$ cat src/rtl/cache_pkg.sv
// Shared definitions for the 4-way data cache controller and its datapath:
// state encoding, strobe bit positions and way/LRU widths.
package cache_pkg;

  localparam int unsigned WAYS        = 4;
  localparam int unsigned LRU_W       = $clog2(WAYS);
  localparam int unsigned STATE_W     = 4;
  localparam int unsigned NUM_STROBES = 8;

  localparam int unsigned C_LATCH    = 0;
  localparam int unsigned C_RD       = 1;
  localparam int unsigned C_WR       = 2;
  localparam int unsigned C_ACCESS   = 3;
  localparam int unsigned C_ASK      = 4;
  localparam int unsigned C_FREE_SEL = 5;
  localparam int unsigned C_LOAD     = 6;
  localparam int unsigned C_LRU_SEL  = 7;

  typedef enum logic [STATE_W-1:0] {
    ST_IDLE        = 4'd0,
    ST_LATCH       = 4'd1,
    ST_LOOKUP      = 4'd2,
    ST_ACCESS      = 4'd3,
    ST_SELECT      = 4'd4,
    ST_VICTIM      = 4'd5,
    ST_WB          = 4'd6,
    ST_REFILL_REQ  = 4'd7,
    ST_REFILL_WAIT = 4'd8,
    ST_LOAD        = 4'd9,
    ST_DONE        = 4'd10
  } state_e;

  // Strobe pattern the cache datapath sees while the controller sits in state s.
  function automatic logic [NUM_STROBES-1:0] strobes_for(input state_e s, input logic we);
    logic [NUM_STROBES-1:0] v;
    v = '0;
    case (s)
      ST_LATCH:      v[C_LATCH] = 1'b1;
      ST_ACCESS: begin
        v[C_RD]     = ~we;
        v[C_WR]     = we;
        v[C_ACCESS] = 1'b1;
      end
      ST_SELECT:     v[C_FREE_SEL] = 1'b1;
      ST_VICTIM:     v[C_LRU_SEL]  = 1'b1;
      ST_REFILL_REQ: v[C_ASK]      = 1'b1;
      ST_LOAD:       v[C_LOAD]     = 1'b1;
      default:       v = '0;
    endcase
    return v;
  endfunction

endpackage

$ cat src/rtl/cache_controller_timer.sv
// Cycle counter with load/enable; expire is high on the last enabled cycle
// before the count would reach limit.
module mem_timeout_timer #(
  parameter int W = 8
) (
  input  logic         clk,
  input  logic         rst,
  input  logic         load,
  input  logic         en,
  input  logic [W-1:0] limit,
  output logic         expire
);

  logic [W-1:0] cnt;

  always_ff @(posedge clk) begin
    if (rst)       cnt <= '0;
    else if (load) cnt <= '0;
    else if (en)   cnt <= cnt + W'(1);
  end

  assign expire = en && (cnt == limit - W'(1));

endmodule

$ cat src/rtl/cache_controller.sv
// Sequencing FSM for the 4-way set-associative data cache: CPU handshake,
// lookup/access strobes, victim write-back, refill and replay.
//
// state       | meaning
// IDLE        | waiting for cpu_req
// LATCH       | c0: cache latches address/data
// LOOKUP      | tag compare settling (LOOKUP_CYCLES)
// ACCESS      | c1/c2 + c3: hit access, sample hit/miss
// SELECT      | c5: look for a free way
// VICTIM      | c7: LRU victim chosen, check its dirty bit
// WB          | write back dirty victim to memory
// REFILL_REQ  | c4: ask cache to prepare refill
// REFILL_WAIT | read block from memory
// LOAD        | c6: load refill data, then replay
// DONE        | cpu_ack (and cpu_err on failure)
module cache_controller
  import cache_pkg::*;
#(
  parameter int LOOKUP_CYCLES = 2,
  parameter int MEM_TIMEOUT   = 255
) (
  input  logic            clk,
  input  logic            rst,
  input  logic            cpu_req,
  input  logic            cpu_we,
  output logic            cpu_ack,
  output logic            cpu_err,
  input  logic            hit,
  input  logic            miss,
  input  logic            free,
  input  logic [WAYS-1:0] dirty,
  input  logic [WAYS-1:0] and_val,
  output logic            c0,
  output logic            c1,
  output logic            c2,
  output logic            c3,
  output logic            c4,
  output logic            c5,
  output logic            c6,
  output logic            c7,
  output logic            mem_req,
  output logic            mem_we,
  input  logic            mem_ready,
  output logic            busy
);

  localparam int TW = $clog2(MEM_TIMEOUT + 1);

  state_e                 state, state_d;
  logic                   we_q, we_d;
  logic                   retry_q, retry_d;
  logic                   err_d;
  logic                   tmr_load, tmr_en, tmr_expire;
  logic [TW-1:0]          tmr_limit;
  logic [NUM_STROBES-1:0] strobe_q, strobe_d;
  logic                   ack_d, mem_req_d, mem_we_d, busy_d;

  // One timer serves both the lookup delay and the memory wait; every state
  // that uses it is entered from exactly one predecessor, which does the load.
  assign tmr_load  = state inside {ST_LATCH, ST_VICTIM, ST_REFILL_REQ};
  assign tmr_en    = state inside {ST_LOOKUP, ST_WB, ST_REFILL_WAIT};
  assign tmr_limit = (state == ST_LOOKUP) ? TW'(LOOKUP_CYCLES) : TW'(MEM_TIMEOUT);

  mem_timeout_timer #(.W(TW)) u_timer (
    .clk    (clk),
    .rst    (rst),
    .load   (tmr_load),
    .en     (tmr_en),
    .limit  (tmr_limit),
    .expire (tmr_expire)
  );

  always_comb begin
    state_d = state;
    we_d    = we_q;
    retry_d = retry_q;
    err_d   = 1'b0;
    case (state)
      ST_IDLE: if (cpu_req) begin
        state_d = ST_LATCH;
        we_d    = cpu_we;
      end
      ST_LATCH:  state_d = ST_LOOKUP;
      ST_LOOKUP: if (tmr_expire) state_d = ST_ACCESS;
      ST_ACCESS: begin
        // Inconsistent hit/miss is a datapath fault and takes the miss path.
        if (hit && !miss) begin
          state_d = ST_DONE;
        end else if (retry_q) begin
          state_d = ST_DONE;
          err_d   = 1'b1;
        end else begin
          state_d = ST_SELECT;
        end
      end
      ST_SELECT: state_d = free ? ST_REFILL_REQ : ST_VICTIM;
      ST_VICTIM: state_d = |(dirty & and_val) ? ST_WB : ST_REFILL_REQ;
      ST_WB: begin
        if (mem_ready) begin
          state_d = ST_REFILL_REQ;
        end else if (tmr_expire) begin
          state_d = ST_DONE;
          err_d   = 1'b1;
        end
      end
      ST_REFILL_REQ: state_d = ST_REFILL_WAIT;
      ST_REFILL_WAIT: begin
        if (mem_ready) begin
          state_d = ST_LOAD;
        end else if (tmr_expire) begin
          state_d = ST_DONE;
          err_d   = 1'b1;
        end
      end
      ST_LOAD: begin
        retry_d = 1'b1;
        state_d = ST_LATCH;
      end
      ST_DONE: begin
        retry_d = 1'b0;
        state_d = ST_IDLE;
      end
      default: state_d = ST_IDLE;
    endcase
  end

  // Outputs are decoded from the next state and registered alongside it.
  always_comb begin
    strobe_d  = strobes_for(state_d, we_d);
    ack_d     = (state_d == ST_DONE);
    mem_req_d = state_d inside {ST_WB, ST_REFILL_WAIT};
    mem_we_d  = (state_d == ST_WB);
    busy_d    = (state_d != ST_IDLE);
  end

  always_ff @(posedge clk) begin
    if (rst) begin
      state    <= ST_IDLE;
      we_q     <= 1'b0;
      retry_q  <= 1'b0;
      strobe_q <= '0;
      cpu_ack  <= 1'b0;
      cpu_err  <= 1'b0;
      mem_req  <= 1'b0;
      mem_we   <= 1'b0;
      busy     <= 1'b0;
    end else begin
      state    <= state_d;
      we_q     <= we_d;
      retry_q  <= retry_d;
      strobe_q <= strobe_d;
      cpu_ack  <= ack_d;
      cpu_err  <= err_d;
      mem_req  <= mem_req_d;
      mem_we   <= mem_we_d;
      busy     <= busy_d;
    end
  end

  assign c0 = strobe_q[C_LATCH];
  assign c1 = strobe_q[C_RD];
  assign c2 = strobe_q[C_WR];
  assign c3 = strobe_q[C_ACCESS];
  assign c4 = strobe_q[C_ASK];
  assign c5 = strobe_q[C_FREE_SEL];
  assign c6 = strobe_q[C_LOAD];
  assign c7 = strobe_q[C_LRU_SEL];

endmodule
$ cat config.mk
export PLATFORM = ihp-sg13g2
export DESIGN_NAME = cache_controller
export DESIGN_NICKNAME = d
export VERILOG_FILES = /design/src/rtl/cache_pkg.sv /design/src/rtl/cache_controller_timer.sv /design/src/rtl/cache_controller.sv
export SDC_FILE = /design/constraint.sdc
export NUM_CORES = 1
export LEC_CHECK = 0
export BUFFER_PORTS_ARGS = -buffer_cell sg13g2_buf_4
export CAP_MARGIN = 0
export CORE_MARGIN = 20
export CORE_UTILIZATION = 34
export CTS_CLUSTER_DIAMETER = 50
export CTS_CLUSTER_SIZE = 8
export DETAILED_ROUTE_END_ITERATION = 8
export SLEW_MARGIN = 15
export SYNTH_ARGS = -nofsm -noshare
export SYNTH_HDL_FRONTEND = slang
export SYNTH_SLANG_ARGS = --single-unit
$ cat constraint.sdc
create_clock -name clk -period 3.3 [get_ports clk]
set_input_delay 0.33 -clock clk [delete_from_list [all_inputs] [get_ports clk]]
set_output_delay 0.33 -clock clk [all_outputs]
set_load 0.02 [all_outputs]
==> impl_metrics.json, run 1 <==
{
  "grt_pass1_vias": 1202,
  "ys_seq_area_frac": 0.511,
  "post-cts-setup-buffers": 0,
  "n_antenna_cell": 0,
  "ios": 29,
  "wl_metal2_um": 2180,
  "arrival_ps": 1530,
  "vias": 1178,
  "slew_violations": 0,
  "slew-limit-headroom": 0.862,
  "power_uw": 650,
  "cpMaxStageDelayCell": "dfrbpq_1",
  "final_cell_mix": "buf_4, dfrbpq_1, tiehi",
  "grt_max_degree": 9,
  "path_cells": "buf_1 -> nor4_1 -> nand4_1 -> o21ai_1 -> a21oi_1 -> nor2_1 -> and2_1",
  "setup_violations": 0,
  "crit_type": "register to register",
  "vdd_drop_max_v": 0.00155,
  "ctsResizeCount": 0,
  "final_common_cell": "buf_4",
  "end_kind": "register",
  "dp.cells": 211,
  "track_usage": 0.0400,
  "io_buffers": 28,
  "initial_utilization": 0.359,
  "fin_worst_skew_ps": 9.11,
  "syn_inst": 157,
  "yosys.cell_types.count": 31,
  "synth_top_area_frac": 0.511,
  "wl_um": 4530,
  "worstSetupStartpointType": "register",
  "postRouteAntennaNets": 0,
  "rsz0062_at_grt": "no",
  "drt_iter0_drc": 63,
  "p_leak_uw": 0.265,
  "cts-htree-levels": 2,
  "tns_ps": 0,
  "numCtsBuffers": 5,
  "die_h_um": 127,
  "grt_pass1_wl_um": 7160,
  "cts-root-buf": "buf_4",
  "cts_tree": "built",
  "dpl.hpwl_um": 3660,
  "layout.cells.non_filler": 217,
  "ys_warn_count": 1,
  "cap_violations": 0,
  "wl_metal3_um": 2240,
  "nWellTaps": 0,
  "synth_area_leaders": "dfrbpq_1, nor2_1, a21oi_1",
  "clock-sinks": 27,
  "dieWidth_um": 127,
  "nFillCells": 439,
  "clk_pin_slew_ps": 50,
  "globalplace.congestion": 0.494,
  "worst_ep_required_time_ps": 3370,
  "design.die.area_mm2": 0.0162,
  "hold_class": "primary input to register",
  "vias_per_cell": 5.43,
  "drive_above_1_share": 0.180,
  "antenna_found_initial": 0,
  "syn_area_per_cell_um2": 16.5,
  "tightest_slew_ps": 347,
  "syn_to_final_growth_pct": 23.8,
  "status": "finished clean",
  "synth_top_area_cell": "dfrbpq_1",
  "first_pass_iters": 4,
  "synth.cell_area_mm2": 0.00259,
  "clk_latency_ps": 200,
  "timing.final.crit_share": 0.442,
  "drc": 0,
  "max_stage_delay_ps": 240,
  "crit_fanout": 8,
  "synthFlopType": "dfrbpq_1",
  "synth_seq_cells": 27,
  "p_per_area_mw_per_mm2": 203,
  "wl_metal4_um": 98,
  "postCtsHoldBufs": 0,
  "gr-total-overflow": 0,
  "ff_latch_area_mm2": 0.00132,
  "fin_nets": 234,
  "max_freq_ghz": 0.686,
  "drv_fanout": 0,
  "holdWs_ps": 308,
  "clockBufferDepth": 2,
  "multiInputGateArea_mm2": 0.00112,
  "finalHoldViolCount": 0,
  "coreArea_mm2": 0.00722,
  "routedWlPerCell_um": 20.9,
  "period_minus_slack_ps": 1460,
  "core.rowCount": 22
}
[stage by stage]
step,setup slack [ps],cell area (um2),util
2_1_floorplan,2170,2780,-
3_3_place_gp,1840,3130,0.433
3_5_place_dp,1880,3130,0.433
4_1_cts,1860,3210,0.444
5_1_grt,1670,3210,0.444
6_report,1840,3210,0.444
[power breakdown]
| part | switching, uW | internal (uW) |
|---|---|---|
| Clock | 70.4 | 57.1 |
| Combinational | 36.4 | 28.9 |
| Sequential | 4.66 | 453 |
[kinds of logic after synthesis]
| group | count (synthesis) | synth area share |
|---|---|---|
| flops | 27 | 0.511 |
| mux | 1 | 0.00700 |
| simple gates | 78 | 0.275 |
| compound gates | 30 | 0.113 |
| other cells | 1 | 0.00280 |
| xor+xnor | 7 | 0.0392 |
| buf+inv | 13 | 0.0525 |
[layer usage]
layer,vias to the layer above,track usage,part of all wire
Metal1,652,-,-
Metal2,502,0.0905,0.48
Metal3,22,0.0693,0.50
Metal4,2,0.00296,0.022
Metal5,-,0,0.00022
[worst paths after layout]
path                  startpoint                endpoint  slack (ps)  cells after the start
max          state[3]$_SDFF_PP0_       mem_we$_SDFF_PP0_        1840                      7
min                          rst  strobe_q[3]$_SDFF_PP0_         310                      2
max reg2reg  state[3]$_SDFF_PP0_       mem_we$_SDFF_PP0_        1840                      7
min reg2reg  state[2]$_SDFF_PP0_  strobe_q[0]$_SDFF_PP0_         330                      1
[registers in the layout, summed over array words and instances, names as in the netlist]
name / cells
mem_we: 1
state: 4
busy: 1
retry_q: 1
u_timer.cnt: 8
cpu_err: 1
cpu_ack: 1
strobe_q: 8
mem_req: 1
we_q: 1
[cell type report]
cell class                      instances  area share
Clock buffer                            5      0.0226
Clock inverter                          1     0.00170
Multi-Input combinational cell        116       0.351
Inverter                                8      0.0136
Sequential cell                        27       0.412
Tie cell                               27      0.0611
Timing Repair Buffer                   33       0.138
[critical path, delay by kind of cell (launching register included)]
family,cells,cell delay (ps)
compound gates,2,390
buf+inv,1,160
flops,1,240
simple gates,4,540
[synthesized netlist by cell type, types with 2 or more instances]
master	count
nand3_1	4
xnor2_1	3
nand2b_1	4
nor4_1	4
dfrbpq_1	27
nor2_2	2
inv_1	8
a22oi_1	4
o21ai_1	11
nor2_1	20
nand2_1	9
a21oi_1	12
nor3_1	7
nor2b_1	8
nand3b_1	2
and2_1	7
buf_8	3
a221oi_1	2
nand4_1	5
xor2_1	4
Power figures use the tool's default switching activity.
==> inputs of run 2 (changes only) <==
Clock period 3.3 ns to 1.2 ns, I/O delays scaled along.
==> run 2 against run 1 <==
Against the previous run: the run now ends with negative setup slack unresolved; largest cell class unchanged; core utilization increased by 5.5 points; sequential power increased to 2.8 times the previous value; maximum frequency increased by 19%; sequential share of layout area decreased by 4.2 points; non-clock buffer count increased by 43; via count increased by 12%; total power increased to 2.8 times the previous value; hold slack got worse by 180 ps; critical path type unchanged; sequential cell count unchanged; clock-buffer cell count unchanged; design area increased by 12%; highest routed layer is now Metal4; die area unchanged.
==> impl_metrics.json, run 2 (synthesis gave the netlist of run 1 again) <==
{
  "timing.final.crit_share": 1.02,
  "design.die.area_mm2": 0.0162,
  "globalplace.congestion": 0.479,
  "p_per_area_mw_per_mm2": 505,
  "cap_violations": 0,
  "clockBufferDepth": 2,
  "die_h_um": 127,
  "arrival_ps": 1300,
  "drv_fanout": 0,
  "cts_tree": "built",
  "cts-htree-levels": 2,
  "fin_nets": 277,
  "finalHoldViolCount": 0,
  "worst_ep_required_time_ps": 1280,
  "setup_ws_ps": -23.9,
  "worstSetupEndpoint": "mem_req$_SDFF_PP0_",
  "reg2reg_depth": 9,
  "placed_area_mm2": 0.00332,
  "dieWidth_um": 127,
  "initial_utilization": 0.359,
  "end_kind": "register",
  "cts-root-buf": "buf_4",
  "vdd_drop_max_v": 0.00579,
  "nWellTaps": 0,
  "period_minus_slack_ps": 1220,
  "core.rowCount": 22,
  "drc": 0,
  "crit_fanout": 5,
  "top_regs": "strobe_q (8), u_timer.cnt (8), state (4)",
  "routedWlPerCell_um": 19.9,
  "antenna_found_initial": 0,
  "fin_worst_skew_ps": 5.52,
  "critPathLaunch": "u_timer.cnt[0]$_SDFFE_PP0P_",
  "tightest_slew_ps": 228,
  "vias": 1320,
  "grt_pass1_wl_um": 7630,
  "comb_power_share": 0.120,
  "final_common_cell": "buf_1",
  "internal_power_uw": 1510,
  "n_antenna_cell": 0,
  "io_buffers": 28,
  "reg2reg_slack_ps": -20,
  "syn_to_final_growth_pct": 39.2,
  "drt_iter0_drc": 42,
  "p_leak_uw": 0.241,
  "reg2reg_from": "u_timer.cnt[0]$_SDFFE_PP0P_",
  "coreArea_mm2": 0.00722,
  "power_uw": 1820,
  "first_pass_iters": 4,
  "postRouteAntennaNets": 0,
  "dpl.hpwl_um": 3950,
  "drive_above_1_share": 0.227,
  "worstSetupStartpointType": "register",
  "r2r_end": "mem_req$_SDFF_PP0_",
  "slew-limit-headroom": 0.909,
  "final_cell_mix": "buf_1, buf_4, tiehi",
  "crit_type": "register to register",
  "ios": 29,
  "p_clk_frac": 0.188,
  "vias_per_cell": 5.08,
  "rsz0062_at_grt": "yes",
  "hold_class": "primary input to register",
  "violations": "negative setup slack",
  "track_usage": 0.0428,
  "setup_violations": 4,
  "hold_depth": 3,
  "wl_um": 5170,
  "status": "complete, but fails checks",
  "fin_area_mm2": 0.00361,
  "slew_violations": 0,
  "grt_max_degree": 9,
  "clock-sinks": 27,
  "clk_latency_ps": 200,
  "postCtsHoldBufs": 0,
  "pwr-share-seq": 0.693,
  "tns_ps": -61.2,
  "switchingPower_uw": 313,
  "max_freq_ghz": 0.817,
  "switching_share": 0.172,
  "gr-total-overflow": 0,
  "numCtsBuffers": 5,
  "clk_pin_slew_ps": 50,
  "post-route-util": 0.499,
  "grt_pass1_vias": 1290
}
## run 2: final cells by class
| type | instances | area, um2 |
|---|---|---|
| multi-input cells | 116 | 1170 |
| clock inverters | 1 | 5.44 |
| inverters | 8 | 43.5 |
| fillers | 452 | 3620 |
| repair buffers | 76 | 778 |
| flip-flops and latches | 27 | 1340 |
| tie cells | 27 | 196 |
| clock buffers | 5 | 72.6 |
## run 2: per-layer routing
| layer | vias up | GRT usage | wire length (um) |
|---|---|---|---|
| Metal4 | 0 | 0.00207 | 159 |
| Metal5 | - | 0 | 0 |
| Metal1 | 739 | - | - |
| Metal2 | 563 | 0.106 | 2680 |
| Metal3 | 18 | 0.0684 | 2330 |
## run 2: how the worst min path moves through the flow
stage | end | startpoint | slack (ps)
after detailed placement | state[2]$_SDFF_PP0_ | rst | 310
after global routing | strobe_q[0]$_SDFF_PP0_ | cpu_req | 100
final | strobe_q[0]$_SDFF_PP0_ | cpu_req | 120
after floorplan | strobe_q[6]$_SDFF_PP0_ | mem_ready | 230
after global placement | state[2]$_SDFF_PP0_ | rst | 310
after CTS | state[2]$_SDFF_PP0_ | rst | 90
## run 2: power groups by stage
stage          clock network, uW  registers (uW)  logic [uW]
3_5_place_dp                   0            1280         200
2_1_floorplan                  0            1280         119
3_3_place_gp                   0            1280         200
4_1_cts                      358            1260         206
6_report                     342            1260         218
5_1_grt                      390            1260         241
## run 2: repair_timing
action	4_1_cts	5_1_grt
setup endpoints to repair	11	17
setup buffers	12	8
pin swaps	8	11
resized for setup	7	10
## run 2: per-stage QoR
stage | hold slack, ps | std cells | setup slack, ps
final | 124 | 260 | -23.9
after CTS | 92.3 | 254 | 2.08
after global placement | 305 | 237 | -31.1
after detailed placement | 306 | 237 | -53.3
after global routing | 105 | 260 | -105
after floorplan | 234 | 183 | 67.2
## run 2: worst max-delay path, cell delays in order (launching register included)
cell,delay [ps]
dfrbpq_1,230
nor2b_1,150
nand4_1,180
o21ai_1,80
buf_2,130
buf_1,80
a221oi_1,60
buf_2,110
nand2_1,40
a21oi_1,50
